## config.mk

```make
export PLATFORM = ihp-sg13g2
export DESIGN_NAME = quickq_cmd_frontend_flat
export DESIGN_NICKNAME = d
export VERILOG_FILES = /design/src/rtl/quickq_cmd_frontend_if.sv /design/src/rtl/quickq_cmd_frontend.sv /design/src/flat_wrapper.sv
export SDC_FILE = /design/constraint.sdc
export NUM_CORES = 1
export LEC_CHECK = 0
export ABC_AREA = 1
export BUFFER_PORTS_ARGS = -buffer_cell sg13g2_buf_2
export CORE_MARGIN = 24
export CORE_UTILIZATION = 48
export DETAILED_ROUTE_END_ITERATION = 8
export HOLD_SLACK_MARGIN = 0.15
export PLACE_DENSITY = 0.7
export SLEW_MARGIN = 20
export SYNTH_ARGS = -nofsm -noshare
export SYNTH_HDL_FRONTEND = slang
export SYNTH_SLANG_ARGS = --single-unit
```

## constraint.sdc

```tcl
create_clock -name clk -period 1.37 [get_ports clk]
set_clock_uncertainty 0.2 [all_clocks]
set_input_delay 0.137 -clock clk [delete_from_list [all_inputs] [get_ports clk]]
set_output_delay 0.137 -clock clk [all_outputs]
set_load 0.01 [all_outputs]
```

## src/rtl/quickq_cmd_frontend_if.sv

```systemverilog
// rtl/quickq_cmd_frontend_if.sv - host/controller signal bundle for the QuickQ command front-end
//
// Purpose: groups the host command/response handshake, the control-FSM strobe
//          and completion signals, and the occupancy status into one bundle.
// Modports:
//   slave  - the front-end itself (takes commands, drives strobes/responses)
//   master - the environment (host plus QuickQ control FSM)
// Signals:
//   s_valid/s_ready/s_op/s_data   host command channel (s_op 0=enq, 1=deq)
//   r_valid/r_ready/r_data/r_err  host response channel
//   q_enq/q_deq/q_din             strobes and enqueue value to control FSM
//   q_done/q_dout                 completion pulse and dequeued value
//   occupancy/q_full/q_empty      QuickQ fill level
//   fault                         sticky timeout indicator
interface quickq_cmd_frontend_if #(
  parameter int DATA_W     = 32,
  parameter int Q_CAPACITY = 64
);
  localparam int OCC_W = $clog2(Q_CAPACITY + 1);

  logic              s_valid;
  logic              s_ready;
  logic              s_op;
  logic [DATA_W-1:0] s_data;
  logic              r_valid;
  logic              r_ready;
  logic [DATA_W-1:0] r_data;
  logic              r_err;
  logic              q_enq;
  logic              q_deq;
  logic [DATA_W-1:0] q_din;
  logic              q_done;
  logic [DATA_W-1:0] q_dout;
  logic [OCC_W-1:0]  occupancy;
  logic              q_full;
  logic              q_empty;
  logic              fault;

  modport slave (
    input  s_valid, s_op, s_data, r_ready, q_done, q_dout,
    output s_ready, r_valid, r_data, r_err, q_enq, q_deq, q_din,
           occupancy, q_full, q_empty, fault
  );

  modport master (
    output s_valid, s_op, s_data, r_ready, q_done, q_dout,
    input  s_ready, r_valid, r_data, r_err, q_enq, q_deq, q_din,
           occupancy, q_full, q_empty, fault
  );
endinterface

```

## src/rtl/quickq_cmd_frontend.sv

```systemverilog
// rtl/quickq_cmd_frontend.sv - command FIFO and single-op sequencer in front of the QuickQ control FSM
//
// Purpose: buffers host enqueue/dequeue commands, issues them one at a time to
//          the QuickQ control FSM as one-cycle strobes, waits for completion
//          (with timeout) and returns exactly one response per command.
//          Commands that would overflow/underflow QuickQ are rejected locally.
// Ports:
//   clk    - clock, rising edge
//   rst_n  - asynchronous active-low reset
//   bus    - quickq_cmd_frontend_if.slave (command, response, strobe, status)
module quickq_cmd_frontend #(
  parameter int DATA_W     = 32,
  parameter int CMD_DEPTH  = 4,
  parameter int Q_CAPACITY = 64,
  parameter int DONE_TMO   = 1024
) (
  input logic                  clk,
  input logic                  rst_n,
  quickq_cmd_frontend_if.slave bus
);

  localparam int OCC_W = $clog2(Q_CAPACITY + 1);
  localparam int PTR_W = $clog2(CMD_DEPTH);
  localparam int TMO_W = (DONE_TMO > 2) ? $clog2(DONE_TMO) : 1;

  localparam logic [PTR_W:0]   PTR_ONE  = 1;
  localparam logic [OCC_W-1:0] OCC_ONE  = 1;
  localparam logic [OCC_W-1:0] OCC_MAX  = OCC_W'(Q_CAPACITY);
  localparam logic [TMO_W-1:0] TMO_ONE  = 1;
  localparam logic [TMO_W-1:0] TMO_LAST = TMO_W'(DONE_TMO - 1);

  typedef enum logic [1:0] {
    ST_IDLE,
    ST_ISSUE,
    ST_WAIT,
    ST_RESP
  } state_t;

  // ---------------------------------------------------------------------------
  // Command FIFO: {op, data} entries; pointers carry one extra wrap bit so
  // full and empty are distinguishable without a separate counter.
  // ---------------------------------------------------------------------------
  logic [DATA_W:0]   fifo_mem [CMD_DEPTH];
  logic [PTR_W:0]    wr_ptr_q, wr_ptr_d;
  logic [PTR_W:0]    rd_ptr_q, rd_ptr_d;
  logic              fifo_empty;
  logic              fifo_full;
  logic              push;
  logic              pop;
  logic              head_op;
  logic [DATA_W-1:0] head_data;

  state_t            state_q;

  assign fifo_empty = (wr_ptr_q == rd_ptr_q);
  assign fifo_full  = (wr_ptr_q[PTR_W] != rd_ptr_q[PTR_W]) &&
                      (wr_ptr_q[PTR_W-1:0] == rd_ptr_q[PTR_W-1:0]);
  assign push       = bus.s_valid && !fifo_full;
  // The head is consumed in every IDLE cycle it exists, whether it is issued
  // or rejected, so the FIFO never stalls behind an illegal command.
  assign pop        = (state_q == ST_IDLE) && !fifo_empty;

  assign {head_op, head_data} = fifo_mem[rd_ptr_q[PTR_W-1:0]];

  always_comb begin
    wr_ptr_d = wr_ptr_q;
    rd_ptr_d = rd_ptr_q;
    if (push) wr_ptr_d = wr_ptr_q + PTR_ONE;
    if (pop)  rd_ptr_d = rd_ptr_q + PTR_ONE;
  end

  always_ff @(posedge clk or negedge rst_n) begin
    if (!rst_n) begin
      wr_ptr_q <= '0;
      rd_ptr_q <= '0;
    end else begin
      wr_ptr_q <= wr_ptr_d;
      rd_ptr_q <= rd_ptr_d;
    end
  end

  // Storage needs no reset: pointers alone define which entries are live.
  always_ff @(posedge clk) begin
    if (push) fifo_mem[wr_ptr_q[PTR_W-1:0]] <= {bus.s_op, bus.s_data};
  end

  // ---------------------------------------------------------------------------
  // Sequencer FSM with registered outputs
  // ---------------------------------------------------------------------------
  logic              op_q;       // 1 = dequeue
  logic              q_enq_q;
  logic              q_deq_q;
  logic [DATA_W-1:0] q_din_q;
  logic              r_valid_q;
  logic [DATA_W-1:0] r_data_q;
  logic              r_err_q;
  logic [OCC_W-1:0]  occ_q;
  logic              fault_q;
  logic [TMO_W-1:0]  tmo_q;
  logic              q_full;
  logic              q_empty;

  assign q_full  = (occ_q == OCC_MAX);
  assign q_empty = (occ_q == '0);

  always_ff @(posedge clk or negedge rst_n) begin
    if (!rst_n) begin
      state_q   <= ST_IDLE;
      op_q      <= 1'b0;
      q_enq_q   <= 1'b0;
      q_deq_q   <= 1'b0;
      q_din_q   <= '0;
      r_valid_q <= 1'b0;
      r_data_q  <= '0;
      r_err_q   <= 1'b0;
      occ_q     <= '0;
      fault_q   <= 1'b0;
      tmo_q     <= '0;
    end else begin
      case (state_q)
        ST_IDLE: begin
          if (!fifo_empty) begin
            op_q <= head_op;
            if (head_op ? q_empty : q_full) begin
              // Illegal against current occupancy: answer without a strobe.
              r_valid_q <= 1'b1;
              r_err_q   <= 1'b1;
              r_data_q  <= '0;
              state_q   <= ST_RESP;
            end else begin
              q_enq_q <= !head_op;
              q_deq_q <= head_op;
              q_din_q <= head_op ? '0 : head_data;
              state_q <= ST_ISSUE;
            end
          end
        end

        ST_ISSUE: begin
          q_enq_q <= 1'b0;
          q_deq_q <= 1'b0;
          tmo_q   <= '0;
          state_q <= ST_WAIT;
        end

        ST_WAIT: begin
          if (bus.q_done) begin
            if (op_q) begin
              occ_q    <= occ_q - OCC_ONE;
              r_data_q <= bus.q_dout;
            end else begin
              occ_q    <= occ_q + OCC_ONE;
              r_data_q <= '0;
            end
            r_err_q   <= 1'b0;
            r_valid_q <= 1'b1;
            q_din_q   <= '0;
            state_q   <= ST_RESP;
          end else if (tmo_q == TMO_LAST) begin
            // Controller presumed hung; occupancy is left as it was.
            r_err_q   <= 1'b1;
            r_data_q  <= '0;
            r_valid_q <= 1'b1;
            fault_q   <= 1'b1;
            q_din_q   <= '0;
            state_q   <= ST_RESP;
          end else begin
            tmo_q <= tmo_q + TMO_ONE;
          end
        end

        ST_RESP: begin
          if (bus.r_ready) begin
            r_valid_q <= 1'b0;
            r_err_q   <= 1'b0;
            r_data_q  <= '0;
            state_q   <= ST_IDLE;
          end
        end

        default: state_q <= ST_IDLE;
      endcase
    end
  end

  assign bus.s_ready   = !fifo_full;
  assign bus.r_valid   = r_valid_q;
  assign bus.r_data    = r_data_q;
  assign bus.r_err     = r_err_q;
  assign bus.q_enq     = q_enq_q;
  assign bus.q_deq     = q_deq_q;
  assign bus.q_din     = q_din_q;
  assign bus.occupancy = occ_q;
  assign bus.q_full    = q_full;
  assign bus.q_empty   = q_empty;
  assign bus.fault     = fault_q;

endmodule

```

## src/flat_wrapper.sv

```systemverilog
// flat-port wrapper written by rule: the top's interface ports become plain ports
module quickq_cmd_frontend_flat 
#(
  parameter int DATA_W     = 32,
  parameter int CMD_DEPTH  = 4,
  parameter int Q_CAPACITY = 64,
  parameter int DONE_TMO   = 1024
)
  (clk, rst_n, bus_s_valid, bus_s_op, bus_s_data, bus_r_ready, bus_q_done, bus_q_dout, bus_s_ready, bus_r_valid, bus_r_data, bus_r_err, bus_q_enq, bus_q_deq, bus_q_din, bus_occupancy, bus_q_full, bus_q_empty, bus_fault);
  quickq_cmd_frontend_if #(.DATA_W(DATA_W), .Q_CAPACITY(Q_CAPACITY)) bus_i ();
  input logic clk;
  input logic rst_n;
  input wire logic [$bits(bus_i.s_valid)-1:0] bus_s_valid;
  input wire logic [$bits(bus_i.s_op)-1:0] bus_s_op;
  input wire logic [$bits(bus_i.s_data)-1:0] bus_s_data;
  input wire logic [$bits(bus_i.r_ready)-1:0] bus_r_ready;
  input wire logic [$bits(bus_i.q_done)-1:0] bus_q_done;
  input wire logic [$bits(bus_i.q_dout)-1:0] bus_q_dout;
  output wire logic [$bits(bus_i.s_ready)-1:0] bus_s_ready;
  output wire logic [$bits(bus_i.r_valid)-1:0] bus_r_valid;
  output wire logic [$bits(bus_i.r_data)-1:0] bus_r_data;
  output wire logic [$bits(bus_i.r_err)-1:0] bus_r_err;
  output wire logic [$bits(bus_i.q_enq)-1:0] bus_q_enq;
  output wire logic [$bits(bus_i.q_deq)-1:0] bus_q_deq;
  output wire logic [$bits(bus_i.q_din)-1:0] bus_q_din;
  output wire logic [$bits(bus_i.occupancy)-1:0] bus_occupancy;
  output wire logic [$bits(bus_i.q_full)-1:0] bus_q_full;
  output wire logic [$bits(bus_i.q_empty)-1:0] bus_q_empty;
  output wire logic [$bits(bus_i.fault)-1:0] bus_fault;
  assign bus_i.s_valid = bus_s_valid;
  assign bus_i.s_op = bus_s_op;
  assign bus_i.s_data = bus_s_data;
  assign bus_i.r_ready = bus_r_ready;
  assign bus_i.q_done = bus_q_done;
  assign bus_i.q_dout = bus_q_dout;
  assign bus_s_ready = bus_i.s_ready;
  assign bus_r_valid = bus_i.r_valid;
  assign bus_r_data = bus_i.r_data;
  assign bus_r_err = bus_i.r_err;
  assign bus_q_enq = bus_i.q_enq;
  assign bus_q_deq = bus_i.q_deq;
  assign bus_q_din = bus_i.q_din;
  assign bus_occupancy = bus_i.occupancy;
  assign bus_q_full = bus_i.q_full;
  assign bus_q_empty = bus_i.q_empty;
  assign bus_fault = bus_i.fault;
  quickq_cmd_frontend #(.DATA_W(DATA_W), .CMD_DEPTH(CMD_DEPTH), .Q_CAPACITY(Q_CAPACITY), .DONE_TMO(DONE_TMO)) u_core (.clk(clk), .rst_n(rst_n), .bus(bus_i));
endmodule
```

* Word level (Yosys, flattened, before mapping)
Memories as Yosys holds them, arrays and structs flattened.
Cells that the tools add are included.
** Cells by class
- Bitwise gates (word level) :: 2
- Reduce and logical (&&, ||, !) cells :: 20
- Mux-type cells :: 39
- Eq/ne operators :: 15
- Add/subtract/negate cells :: 5
** Operators with widths (count)
- 2-to-1 mux 32 bit :: 10
- case mux 32 bit (3 select lines) :: 1
- case mux 32 bit (2 select lines) :: 1
- 2-to-1 mux 10 bit :: 2
- case mux 10 bit (2 select lines) :: 1
- 2-to-1 mux 1 bit :: 13
- != test 2 bit (second input constant) :: 6
- AND reduction 3 bit :: 4
- adder 10 x 1 -> 10 bit (second input constant) :: 1
- == test 10 bit (second input constant) :: 1
- 2-to-1 mux 2 bit :: 5
- case mux 2 bit (4 select lines) :: 1
- adder 7 x 1 -> 7 bit (second input constant) :: 1
- == test 7 bit (second input constant) :: 1
- zero test 7 bit :: 1
- 2-to-1 mux 7 bit :: 1
- subtractor 7 x 1 -> 7 bit (second input constant) :: 1
- adder 3 x 1 -> 3 bit (second input constant) :: 2
- case mux 1 bit (3 select lines) :: 2
- nonzero test 2 bit :: 3
- AND reduction 5 bit :: 1
- == test 2 bit (second input constant) :: 2
- case mux 1 bit (2 select lines) :: 2
- AND reduction 2 bit :: 2
- 11 further kinds :: 16
** Word-level totals
- Word-level logic and storage cells :: 95
- Flip-flop bits (word level) :: 95
- Output and inout bits :: 79
- Bits in writable memories :: 132
- Bits of input ports :: 70
- Memories kept :: 1
** Memory list
- u_core.fifo_mem :: words 4, bits a word 33, read ports 1, clocked after memory_dff 0, write ports 1, RTL line quickq_cmd_frontend.sv:43 : logic [DATA_W:0] fifo_mem [CMD_DEPTH];

* Depth between registers and ports, before layout
Gate-level depths: netlist of run 1.
- Depth after elaboration :: 6
- Gate-level depth with buffers :: 16
- Mapped depth without buffers :: 12

* Worst setup path before layout of run 1
OpenSTA, ideal clock, no wires.
- Kind :: register -> register
- Start :: register u_core.occ_q[4], in the netlist u_core.bus.occupancy[4]
- End :: register u_core.r_err_q, in the netlist u_core.bus.r_err
- Period minus slack after synthesis :: 1.472 ns
- Stages on the path, launching flop included :: 13
- Arrival time :: 1.154 ns
- Path buffers :: 2
- Slack :: -0.102 ns
- Setup time :: 0.118 ns
- Data required time :: 1.052 ns
- Cell sequence :: dfrbpq_1 -> nor2_2 -> nand3_1 -> nor3_1 -> nand2_2 -> nand2_2 -> nand2_2 -> nand2_1 -> nand2_2 -> buf_8 -> buf_16 -> nand2_2 -> nand2_2
** On the way
- Cells in the longest elaborated chain, start to end :: 4
- Elaborated cells between the ends (all ways) :: 5
- Classes of those cells :: 2 x eq/ne; 1 x mux; 2 x reduce/logical
** Ends and longest elaborated chain
- start, declared :: RTL line quickq_cmd_frontend.sv:97 : logic [OCC_W-1:0] occ_q;
- start signal, assigned :: RTL line quickq_cmd_frontend.sv:149 : occ_q <= occ_q - OCC_ONE;
- start signal, assigned :: RTL line quickq_cmd_frontend.sv:152 : occ_q <= occ_q + OCC_ONE;
- == test 7 bit :: RTL line quickq_cmd_frontend.sv:103 : assign q_full = (occ_q == OCC_MAX);
- via bus_q_full :: RTL line flat_wrapper.sv:27 : output wire logic [$bits(bus_i.q_full)-1:0] bus_q_full;
- 2-to-1 mux 1 bit :: RTL line quickq_cmd_frontend.sv:124 : if (head_op ? q_empty : q_full) begin
- != test 2 bit (no line)
- AND reduction 5 bit (no line)
- end signal, assigned :: RTL line quickq_cmd_frontend.sv:115 : r_err_q <= 1'b0;
- end signal, assigned :: RTL line quickq_cmd_frontend.sv:127 : r_err_q <= 1'b1;
- end signal, assigned :: RTL line quickq_cmd_frontend.sv:155 : r_err_q <= 1'b0;
- end, declared :: RTL line quickq_cmd_frontend.sv:96 : logic r_err_q;
The timed path passes the listed nets, and every way through them passes these cells.
A chain may end at the register's enable or synchronous reset.

* Final worst setup path of run 1
- Start :: register u_core.rd_ptr_q[1]
- End :: register u_core.q_din_q[16], in the netlist u_core.bus.q_din[16]
** On the way
- Cells in the longest elaborated chain, start to end :: 5
- Elaborated cells between the ends (all ways) :: 10
- Classes of those cells :: 3 x eq/ne; 5 x mux; 1 x reduce/logical; 1 x memory
** Ends and longest elaborated chain
- start, declared :: RTL line quickq_cmd_frontend.sv:45 : logic [PTR_W:0] rd_ptr_q, rd_ptr_d;
- start signal, assigned :: RTL line quickq_cmd_frontend.sv:78 : rd_ptr_q <= rd_ptr_d;
- memory (4 x 33 bit)
- 2-to-1 mux 32 bit :: RTL line quickq_cmd_frontend.sv:133 : q_din_q <= head_op ? '0 : head_data;
- 2-to-1 mux 32 bit :: RTL line quickq_cmd_frontend.sv:124
- 2-to-1 mux 32 bit :: RTL line quickq_cmd_frontend.sv:122 : if (!fifo_empty) begin
- case mux 32 bit (2 select lines) :: RTL line quickq_cmd_frontend.sv:120 : case (state_q)
- end signal, assigned :: RTL line quickq_cmd_frontend.sv:133
- end, declared :: RTL line quickq_cmd_frontend.sv:93 : logic [DATA_W-1:0] q_din_q;
Several ways; a longest one is shown, not always the timed one. The select of a mux whose other input is x is not followed.

==> results list, run 1 <==
- Most instantiated library cell after synthesis: sg13g2_nand2_1
- Based on the critical path, the design can be clocked at up to 0.615 GHz.
- All-layer global routing usage: 0.106
* Sort of element at the end of the critical path: register
* Row Count: 52
- Number of I/O port buffers: 148
- At the later pin of the worst-skew pair, clock insertion delay measures 0.30 ns.
- Synthesis produced 1,144 cells.
- By area the synthesized netlist is led by sg13g2_dfrbpq_1 (58%), sg13g2_nand2_1 (11%), sg13g2_o21ai_1 (6.7%).
- Largest fanout on the critical path: 6
- Layout Cells excl Fill: 1,922
- The run finished, with violations left.
- Area share of the largest cell type after synthesis: 0.581
- VDD IR-drop max: 32.1 mV
* Inserted Diodes: 0
- For the worst setup path, the data required time is 1.34 ns.
- Footprint of the flip-flops and latches: 11,100 um2
- Average via count per standard cell: 5.97
* Core box area: 39,200 um2
- Vertical die dimension: 248 um
- Metal3 Wirelength: 20,900 um
- Setup violations remaining at the end of the flow were counted as 217.
* Share of the yosys chip area belonging to registers: 0.581
- The hold violation count in the final report is 0.
- Fraction of layout instances using a drive strength above 1: 0.321
- Summed over all cells, the static leakage comes to 861 nW.
- Placed cell count: 1,556
- Once detailed placement completed, the half-perimeter wirelength came to 29,900 um.
- The path class of the tightest hold or removal check is register to register.
- NumNets Final: 1,990
* Total CTS buffers: 38
- Violations in the final reports: negative setup slack
- Relative max-transition margin: 0.890
- Top FF cell, synth: sg13g2_dfrbpq_1
- Detailed router's first-iteration violation count: 924
- Post-route clock period utilization: 1.19
- Actual slew at the worst max-slew pin: 0.275 ns
- Via count of the first global-routing pass: 10,903
* Start-to-end type of the worst setup path: register to register
- After synthesis the cells add up to 19,100 um2.
* Warning count from the yosys run: 1
- Clock sink total: 227
* Area growth syn-to-layout: 67.1%
- Average detailed-routed wire length per instance: 30.5 um
- First-pass GRT wire length: 77,200 um
* I/O pins: 149
- Number of H-tree levels: 3
- The number of antenna violations at the first check in global routing is 0.
* Area of the multi-input gates: 7610 um2
- The final count of pins violating max slew is 0.
- For this block, wires on Metal2 add up to 32,200 um.
- Crit path time final: 1.63 ns
- The highest layer touched by signal routing is Metal5.
- Entering global routing, the biggest net connects 9 pins.
- The commonest cells after synthesis are sg13g2_nand2_1 (280), sg13g2_dfrbpq_1 (227), sg13g2_o21ai_1 (142), sg13g2_nand3_1 (78), sg13g2_nand2b_1 (71).
* Clock transition time at the flip-flop clock pins of the worst setup and hold paths: 0.03 ns
- Flops & latches, synth: 227
- At the end of routability-driven placement, the weighted congestion stood at 0.542.
- Overflow left after global routing: 0
- The initial utilization of the core area, before any placement, comes to 0.488.
- Remaining DRCs: 0
* Drt total wl: 58,500 um
- For this floorplan the total number of well-tap instances is 0.
* TritonCTS clock tree: done
* Startpoint type of the worst setup path: register
- Post-route ant nets: 0
- Unique masters post-synth: 30
* Fin Setup TNS: -26.93 ns
- Post-route setup slack: -0.256 ns
- A synthesized cell averages 16.7 um2.
- The cell sitting at the root of the clock tree is a sg13g2_buf_8.
- Pins over their fanout limit: 0
* Filler cell count: 1,194
- The die is 248 um wide.
- The floorplan step defined a die boundary enclosing 61,300 um2.
- The clock passes through at most 3 buffers.
- The first TritonRoute pass finished after 5 iterations.
- Arrival time of data at the critical path endpoint: 1.60 ns
- For this design the ratio of total power to cell area is 1100 nW/um2.
* Metal4 WL: 5370 um
- Unrepaired setup endpoints after global routing: true
* Via count: 11,475
- Max cap viols: 0
- Yosys top cell by area: sg13g2_dfrbpq_1
==> where the power goes <==
| group | switching, W | total [W] | internal (W) |
|---|---|---|---|
| Clock | 0.00214 | 0.00612 | 0.00398 |
| Sequential | 0.000870 | 0.0135 | 0.0126 |
| Combinational | 0.00699 | 0.0156 | 0.00863 |
| Total | 0.0100 | 0.0352 | 0.0252 |
==> per-layer routing <==
metal | up-vias | global-route usage
Metal1 | 5365 | -
Metal2 | 5397 | 0.291
Metal3 | 705 | 0.145
Metal4 | 8 | 0.00535
Metal5 | - | 0
==> worst paths after layout <==
kind                       slack [ns]                    end  cells past startpoint          startpoint
min                              0.15     u_core.rd_ptr_q[2]                      2  u_core.rd_ptr_q[2]
min in group asynchronous        0.33   u_core.bus.q_din[27]                      2               rst_n
max in group asynchronous        0.21  u_core.bus.r_data[31]                      4               rst_n
max reg2reg                     -0.26   u_core.bus.q_din[16]                     11  u_core.rd_ptr_q[1]
min reg2reg                      0.15     u_core.rd_ptr_q[2]                      2  u_core.rd_ptr_q[2]
max                             -0.26   u_core.bus.q_din[16]                     11  u_core.rd_ptr_q[1]
==> repair_timing <==
action | 4_1_cts | 5_1_grt
gates resized for setup | 174 | 186
pin swaps | 22 | 43
hold buffers | 270 | 0
setup buffers | 44 | 27
endpoints found under the setup margin | 207 | 222
hold endpoints to repair | 238 | 0
==> cells in the final DEF, fill, tap and decap left out, drive strengths merged <==
cell / instances
buf: 448
nand2: 350
dlygate4sd3: 269
dfrbpq: 227
o21ai: 142
tiehi: 132
nand3: 78
nand2b: 71
inv: 62
a21oi: 47
a22oi: 34
nor2: 26
xnor2: 9
nor2b: 9
nor3: 8
xor2: 3
nand3b: 2
nand4: 2
or2: 1
a21o: 1
dlygate4sd2: 1
==> critical path, stage by stage (launching register included) <==
cell	delay (ns)
sg13g2_dfrbpq_2	0.23
sg13g2_nand2_2	0.07
sg13g2_nor2_2	0.05
sg13g2_nand2b_1	0.11
sg13g2_nor2_2	0.11
sg13g2_buf_2	0.11
sg13g2_nand2_2	0.08
sg13g2_buf_8	0.11
sg13g2_buf_8	0.08
sg13g2_a21oi_2	0.08
sg13g2_nand3_1	0.22
sg13g2_nand2_2	0.06
==> state kept, by name (all words and copies together), names as in the netlist <==
signal / count
u_core.bus.occupancy: 7
u_core.bus.q_din: 32
u_core.fifo_mem: 132
u_core.wr_ptr_q: 3
u_core.bus.r_data: 32
u_core.op_q: 1
u_core.bus.r_err: 1
u_core.bus.q_deq: 1
u_core.tmo_q: 10
u_core.state_q: 2
u_core.bus.r_valid: 1
u_core.bus.q_enq: 1
u_core.rd_ptr_q: 3
u_core.bus.fault: 1
==> cell families (layout without fill, tap and decap cells) <==
| group | count (synthesis) | in the layout | synth area share |
|---|---|---|---|
| AOI/OAI and AO/OA | 224 | 224 | 0.110 |
| xor gates and xnor gates | 12 | 12 | 0.00910 |
| buffers and inverters | 133 | 780 | 0.0603 |
| DFF | 227 | 227 | 0.581 |
| other | 1 | 132 | 0.000379 |
| and+or+nand+nor | 547 | 547 | 0.239 |
==> stage by stage <==
step | hold slack [ns] | util | worst slack [ns] | cell area [um2] | power (W)
floorplan | 0.0340 | - | -0.0374 | 20200 | 0.0186
global placement | 0.0735 | 0.583 | -0.157 | 22900 | 0.0216
detailed placement | 0.0759 | 0.583 | -0.185 | 22900 | 0.0219
CTS | 0.151 | 0.782 | -0.0941 | 30700 | 0.0324
global route | 0.178 | 0.815 | -0.298 | 32000 | 0.0365
finish | 0.150 | 0.815 | -0.256 | 32000 | 0.0352
==> final cells by class <==
type,count,share of cell area
repair buffers,676,0.319
flip-flops and latches,227,0.348
clock buffers,42,0.0534
tie cells,132,0.0300
multi-input cells,783,0.238
inverters,62,0.0117
(Power assumes the default switching activity.)
==> run 2, diff against run 1 <==
--- a/config.mk
+++ b/config.mk
@@ -6,12 +6,12 @@
 export NUM_CORES = 1
 export LEC_CHECK = 0
 export ABC_AREA = 1
-export BUFFER_PORTS_ARGS = -buffer_cell sg13g2_buf_2
 export CORE_MARGIN = 24
 export CORE_UTILIZATION = 48
 export DETAILED_ROUTE_END_ITERATION = 8
+export DONT_BUFFER_PORTS = 1
 export HOLD_SLACK_MARGIN = 0.15
-export PLACE_DENSITY = 0.7
+export PLACE_DENSITY = 0.65
 export SLEW_MARGIN = 20
 export SYNTH_ARGS = -nofsm -noshare
 export SYNTH_HDL_FRONTEND = slang
==> results list, run 2 (same netlist as run 1, synthesis figures left out) <==
- The hold violation count in the final report was 95 (+95).
- Number of H-tree levels: 3 (unchanged)
- Fmax: 0.650 GHz (+5.8%)
- Result of the run: complete, but fails checks
- N_taps: 0 (unchanged)
- Arrival time of data at the critical path endpoint: 1.51 ns (-0.09 ns)
* All-layer global routing usage: 0.0983 (-0.00803)
- VDD IR-drop max: 30.9 mV (-3.8%)
- The setup violation total in the final timing report is 211 (-2.8%).
- Fin Setup TNS: -17.54 ns (+9.39 ns)
- Detailed router's first-iteration violation count: 588 (-36%)
- Average via count per standard cell: 5.66 (-5.3%)
- Vertical die dimension: 248 um (unchanged)
- The final clock period utilization by the worst path was 1.12 (-0.0647).
- Slack of the worst reg-to-reg path: -0.17 ns (+0.09 ns)
* Post-route setup slack: -0.167 ns (+0.0887 ns)
- Wire length the detailed router placed on Metal2: 28,400 um (-12%)
* Clk buf depth: 3 (unchanged)
* Class of the most critical hold timing path: input port to asynchronous set/reset pin
- Violations in the final reports: negative hold slack, negative setup slack
- The max-fanout violation count is 0 (unchanged).
- Area growth syn-to-layout: 61.1%
- The share of cells above drive strength 1 is 0.225 (-0.0956).
- Endpoint of the worst-slack reg-to-reg timing path: u_core.bus.q_din[3]
- Setup repair after global routing could not meet its margin everywhere.
* Total placed instance area: 21,700 um2 (-5.1%)
* Worst-case reg-to-reg path depth: 12 (+1)
- The worst setup path is launched from a register.
- Max cap viols: 0 (unchanged)
* Actual slew at the worst max-slew pin: 0.249 ns (-0.0263 ns)
* Clock transition time at the flip-flop clock pins of the worst setup and hold paths: 0.03 ns (about the same)
* Delay of the slowest cell on the worst path: 0.24 ns (about the same)
- Final worst hold slack: -0.245 ns (-0.396 ns)
- Most prevalent standard cell on the critical path: sg13g2_nand2_2
- The number of cell rows came to 52 (unchanged).
* Post-route ant nets: 0 (unchanged)
* Average detailed-routed wire length per instance: 27.5 um (-9.6%)
- Inserted Diodes: 0 (unchanged)
- Uppermost metal layer occupied by signal nets: Metal5
- The total power per unit cell area is 1100 nW/um2 (+0.14%).
- The total die area is 61,300 um2 (unchanged).
- The number of antenna violations at the first check in global routing was 0 (unchanged).
- The signal on the critical path passes through buf_8 -> nor2_2 -> nor3_2 -> nor2_2 -> nand2_2 -> nand2_2 -> a21oi_2 -> nand2_2 -> buf_8 -> buf_8 -> nand2_2 -> nand2_1.
* Via count of the first global-routing pass: 10,195 (-6.5%)
- The number of vias after detailed routing came to 10,010 (-13%).
* Starting density of the core: 0.488 (unchanged)
- The largest fanout of any net on the critical path came to 6 (unchanged).
* Post-detailed-placement half-perimeter wirelength: 28,500 um (-4.4%)
- Overflow left after global routing: 0 (unchanged)
- The final count of pins violating max slew is 0 (unchanged).
- The net total in the final layout is 1,838 (-7.6%).
- The tree is rooted in a sg13g2_buf_8.
- Global placement routability congestion: 0.535 (-1.3%)
- TritonCTS built the clock tree.
* Core box area: 39,200 um2 (unchanged)
- The die boundary width was 248 um (unchanged).
- The number of flip-flops in the largest register was 132 (unchanged).
- Largest net degree at the start of global routing: 96 (+87)
- Leaving out fill and tap cells, the most frequent cells in the layout are sg13g2_dlygate4sd3_1 (291), sg13g2_dfrbpq_1 (221), sg13g2_nand2_2 (179).
- The count of port buffers added during placement was 0 (-100%).
- I/O pins: 149 (unchanged)
* Metal4 WL: 1590 um (-70%)
* Critical Path RT: 1.34 ns (about the same)
- Metal3 Wirelength: 18,800 um (-10%)
- The slowest stage of the critical path is the sg13g2_dfrbpq_2 cell.
- The clock latency of the later-clocked register in the worst-skew pair is 0.29 ns (about the same).
- The number of hold-repair buffers added at the cts stage came to 291 (+7.8%).
- The CTS sink count is 227 (unchanged).
- First-pass GRT wire length: 71,500 um (-7.4%)
- Most common library cell in the layout ignoring fill and taps: sg13g2_dlygate4sd3_1
* Crit path time final: 1.54 ns (-0.0887 ns)
- The final wirelength came to 48,700 um (-17%).
- The number of optimization iterations in the first detailed-route pass is 5 (unchanged).
- STA classifies the critical path endpoint as a register.
- The worst setup path is of the register to register kind.
- Leakage power: 902 nW (+4.8%)
- The post-route DRC violation count came to 0 (unchanged).
* Startpoint of the worst register-to-register path: u_core.rd_ptr_q[0]
- Relative max-transition margin: 0.901 (+0.0105)
- Area of all placed cells without fillers: 30,800 um2 (-3.6%)
- Total CTS buffers: 38 (unchanged)
## run 2: worst max-delay path by stage
stage / from / end / slack (ns) / cells after the start
6_report: u_core.rd_ptr_q[0] / u_core.bus.q_din[3] / -0.17 / 12
5_1_grt: u_core.rd_ptr_q[0] / u_core.bus.q_din[16] / -0.27 / 12
4_1_cts: u_core.rd_ptr_q[0] / u_core.bus.q_din[1] / -0.13 / 12
3_5_place_dp: u_core.rd_ptr_q[0] / u_core.bus.q_din[23] / -0.35 / 11
3_3_place_gp: u_core.rd_ptr_q[0] / u_core.bus.q_din[15] / -0.23 / 11
2_1_floorplan: u_core.rd_ptr_q[1] / u_core.bus.q_din[10] / -0.04 / 15
## run 2: what timing repair did
item,CTS,global route
pin swaps,25,30
gates resized for setup,152,147
endpoints found under the setup margin,208,219
endpoints found under the hold margin,305,95
setup buffers,40,13
## run 2: power breakdown
| part | switching, W | internal [W] |
|---|---|---|
| Sequential | 0.000987 | 0.0126 |
| Clock | 0.00205 | 0.00397 |
| Combinational | 0.00591 | 0.00847 |
## run 2: routing by layer
metal	track usage	up-vias
Metal3	0.144	258
Metal1	-	5054
Metal4	0.000916	4
Metal5	0	-
Metal2	0.261	4694
## run 2: worst max-delay path: cells and delay by family (launching register included)
kind	cells	cell delay, ns
buf+inv	3	0.32
simple gates	8	0.50
flops	1	0.24
compound gates	1	0.15
## run 2: area by class of cell
type                    count  area [um2]
flip-flops and latches    227       11100
repair buffers            524        9300
fillers                  1342        8410
multi-input cells         783        7360
clock buffers              42        1710
tie cells                 132         958
inverters                  62         372
## run 2: per-stage QoR
step,power [W],hold slack (ns),utilization,cells,worst slack (ns)
finish,0.0340,-0.245,0.786,1770,-0.167
detailed placement,0.0218,0.0465,0.553,1398,-0.354
floorplan,0.0186,0.0340,-,1275,-0.0374
CTS,0.0324,-0.240,0.760,1766,-0.129
global placement,0.0216,0.0418,0.553,1397,-0.232
global route,0.0355,-0.241,0.786,1770,-0.270
==> run 3, diff against run 2 <==
--- a/config.mk
+++ b/config.mk
@@ -11,7 +11,7 @@
 export DETAILED_ROUTE_END_ITERATION = 8
 export DONT_BUFFER_PORTS = 1
 export HOLD_SLACK_MARGIN = 0.15
-export PLACE_DENSITY = 0.65
+export PLACE_DENSITY = 0.63
 export SLEW_MARGIN = 20
 export SYNTH_ARGS = -nofsm -noshare
 export SYNTH_HDL_FRONTEND = slang
==> constraint.sdc (replaced) <==
create_clock -name clk -period 1.6 [get_ports clk]
set_clock_uncertainty 0.2 [all_clocks]
set_input_delay 0.16 -clock clk [delete_from_list [all_inputs] [get_ports clk]]
set_output_delay 0.16 -clock clk [all_outputs]
set_load 0.01 [all_outputs]
==> results list, run 3 (same netlist as run 1, synthesis figures left out) <==
- The setup slack of the critical path after layout is 0.0615 ns (+0.229 ns).
- Starting density of the core: 0.488 (unchanged)
- The net switching component of the power came to 0.00659 W (-26%).
- Root Buffer Master: sg13g2_buf_8
* Overflow left after global routing: 0 (unchanged)
* Final worst hold slack: -0.225 ns (+0.0203 ns)
- The worst endpoint required time came to 1.57 ns (+0.23 ns).
* Switching share of power: 0.258 (-0.00520)
* Via count of the first global-routing pass: 9,616 (-5.7%)
- Slack of the worst reg-to-reg path: 0.06 ns (+0.23 ns)
- Clock latency at the later pin of the worst-skew pair: 0.29 ns (about the same)
- Relative max-transition margin: 0.905 (+0.00384)
- Internal portion of total power: 0.0190 W (-24%)
* Total placed instance area: 20,800 um2 (-4.3%)
* Startpoint of the worst register-to-register path: u_core.tmo_q[1]
* Row Count: 52 (unchanged)
- VDD IR-drop max: 41.8 mV (+35%)
- Fin Setup TNS: 0 ns (+17.54 ns)
* Fraction of layout instances using a drive strength above 1: 0.130 (-0.0958)
* Area of all placed cells without fillers: 27,300 um2 (-11%)
- The detailed-routed wire length on Metal3 was 18,500 um (-1.2%).
- N_taps: 0 (unchanged)
* Initial antenna violation count: 0 (unchanged)
* Max cap viols: 0 (unchanged)
* Remaining DRCs: 0 (unchanged)
- The largest fanout of any net on the critical path is 6 (unchanged).
- The number of buffer and inverter stages on the critical path is 2 (-1).
- The run finished, with violations left.
- The final count of pins violating max slew is 0 (unchanged).
- The net total in the final layout was 1,727 (-6.0%).
- The worst-margin pin slew is 0.239 ns (-0.00963 ns).
* Most common library cell in the layout ignoring fill and taps: sg13g2_dlygate4sd3_1
* Global placement routability congestion: 0.558 (+4.3%)
* Average via count per standard cell: 5.58 (-1.2%)
- Leaving out fill and tap cells, the most frequent cells in the layout are sg13g2_dlygate4sd3_1 (281), sg13g2_nand2_1 (276), sg13g2_dfrbpq_1 (224).
- Total CTS buffers: 38 (unchanged)
- Broken down by cell family, the worst path's largest delay share belongs to simple AND/OR/NAND/NOR gates.
* Combinational share of power: 0.345 (-0.078)
* Drt total wl: 42,800 um (-12%)
- Average detailed-routed wire length per instance: 25.8 um (-6.4%)
- Delay of the slowest cell on the worst path: 0.18 ns (-0.06 ns)
- The overall power consumption was 0.0256 W (-25%).
* Class of the most critical hold timing path: input port to asynchronous set/reset pin
- The core box area was 39,200 um2 (unchanged).
- Fmax: 0.650 GHz (about the same)
* Worst-case reg-to-reg path depth: 11 (-1)
- Post-detailed-placement half-perimeter wirelength: 27,700 um (-3.1%)
- Dpl ws: -0.0618 ns (+0.292 ns)
- Flip-flop count of the largest register, all copies and words added: 132 (unchanged)
- TritonCTS built the clock tree.
- Register share of total power: 0.454 (+0.054)
* Power per standard cell area: 935 nW/um2 (-15%)
* Post-route clock period utilization: 0.962 (-0.161)
- The total routing usage reported by global routing was 0.0902 (-0.00808).
- The area growth from synthesis to layout is 42.8%.
- The antenna violation net count after detailed routing came to 0 (unchanged).
- The final critical-path required period came to 1.54 ns (+0.00104 ns).
- The number of vias after detailed routing is 9,265 (-7.4%).
- Number of endpoints failing setup at the final stage: 0 (-100%)
- The max-fanout violation count came to 0 (unchanged).
* Cell with the biggest individual delay on the critical path: sg13g2_dfrbpq_1
- Area of the multi-input gates: 6920 um2 (-6.0%)
- Wire length the detailed router placed on Metal2: 23,300 um (-18%)
- The worst register-to-register path ends at u_core.bus.r_data[29].
* Clk buf depth: 3 (unchanged)
* Number of I/O port buffers: 0 (unchanged)
- Arrival time of data at the critical path endpoint: 1.51 ns (about the same)
- Clock transition time at the flip-flop clock pins of the worst setup and hold paths: 0.03 ns (about the same)
- Detailed router's first-iteration violation count: 422 (-28%)
- Critical path cell sequence: nand2_2 -> nor3_2 -> nand4_1 -> nand2_2 -> nand2_2 -> nor2b_2 -> nand2_2 -> buf_8 -> buf_1 -> nand2_2 -> nand2_2
- The H-tree depth reported by CTS is 3 (unchanged).
* Fin. Hold Viols: 95 (unchanged)
- The total die area was 61,300 um2 (unchanged).
- The final reports fail on negative hold slack.
- STA classifies the critical path startpoint as a register.
- Die boundary width: 248 um (unchanged)
- The worst setup path is of the register to register kind.
- Metal4 WL: 949 um (-40%)
- The leakage power total is 996 nW (+10%).
* Inserted Diodes: 0 (unchanged)
- Filler cell count: 1,787 (+33%)
- Number of optimization iterations in the first detailed-route pass: 5 (unchanged)
* Footprint of the flip-flops and latches: 11,100 um2 (about the same)
- STA classifies the critical path endpoint as a register.
* Largest net degree at the start of global routing: 96 (unchanged)
* Most prevalent standard cell on the critical path: sg13g2_nand2_2
* I/O pins: 149 (unchanged)
* Clock sink total: 227 (unchanged)
* First-pass GRT wire length: 65,800 um (-8.0%)
- Fraction of power consumed by the clock network: 0.200 (+0.023)
- The die boundary height was 248 um (unchanged).
==> run 3: cell types whose count changed in the layout (fill, tap and decap cells not counted), moves of 4 or more <==
cell                  before  now
sg13g2_nand2_1           171  276
sg13g2_buf_2              18   22
sg13g2_a21oi_1            37   44
sg13g2_nand2_2           179   74
sg13g2_buf_8              73   33
sg13g2_buf_4               4   22
sg13g2_a21oi_2            10    3
sg13g2_buf_16             79   36
sg13g2_buf_1             101   61
sg13g2_dlygate4sd3_1     291  281
==> run 3: power by group through the flow <==
stage                     Sequential, W  Combinational [W]  Clock (W)
after floorplan                  0.0115            0.00437          0
after global placement           0.0118            0.00595          0
after detailed placement         0.0118            0.00606          0
after CTS                        0.0116            0.00847    0.00516
after global routing             0.0118            0.00967    0.00538
final                            0.0116            0.00882    0.00512
==> run 3: how the worst max path moves through the flow <==
stage	start	to	depth (start not counted)
after global routing	u_core.bus.occupancy[4]	u_core.bus.r_data[19]	12
after global placement	u_core.rd_ptr_q[1]	u_core.bus.q_din[7]	9
final	u_core.tmo_q[1]	u_core.bus.r_data[29]	11
after floorplan	u_core.bus.occupancy[4]	u_core.bus.r_err	12
after detailed placement	u_core.rd_ptr_q[1]	u_core.bus.q_din[7]	9
after CTS	u_core.rd_ptr_q[1]	u_core.bus.q_din[7]	9
==> run 3: cell type report <==
type | count | area share
sequential | 227 | 0.407
multi-input combinational | 783 | 0.253
timing repair buffer | 413 | 0.229
clock buffer | 42 | 0.0625
tie | 132 | 0.0351
inverter | 62 | 0.0131
==> run 3: worst register-to-register path: stages (launching register included) <==
cell,delay [ns]
sg13g2_dfrbpq_1,0.18
sg13g2_nand2_2,0.08
sg13g2_nor3_2,0.11
sg13g2_nand4_1,0.15
sg13g2_nand2_2,0.08
sg13g2_nand2_2,0.09
sg13g2_nor2b_2,0.10
sg13g2_nand2_2,0.07
sg13g2_buf_8,0.09
sg13g2_buf_1,0.13
sg13g2_nand2_2,0.06
sg13g2_nand2_2,0.06
==> run 3: timing repair <==
action | in CTS | in global routing
setup endpoints to repair | 33 | 99
hold buffers | 276 | 6
hold endpoints to repair | 311 | 101
pin swaps | 0 | 7
gates resized for setup | 4 | 39
setup buffers | 0 | 4
==> run 3: per-layer routing <==
layer   global-route usage  share of wire  vias up
Metal3               0.142           0.43      165
Metal2               0.228           0.54     4278
Metal1                   -              -     4820
Metal4            0.000352          0.022        2
Metal5                   0       0.000070        -
==> run 3: stage by stage <==
stage / hold WS [ns] / util / cells
2_1_floorplan: 0.0570 / - / 1275
3_3_place_gp: 0.0657 / 0.530 / 1332
3_5_place_dp: 0.0673 / 0.530 / 1332
4_1_cts: -0.226 / 0.688 / 1650
5_1_grt: -0.227 / 0.696 / 1659
6_report: -0.225 / 0.696 / 1659
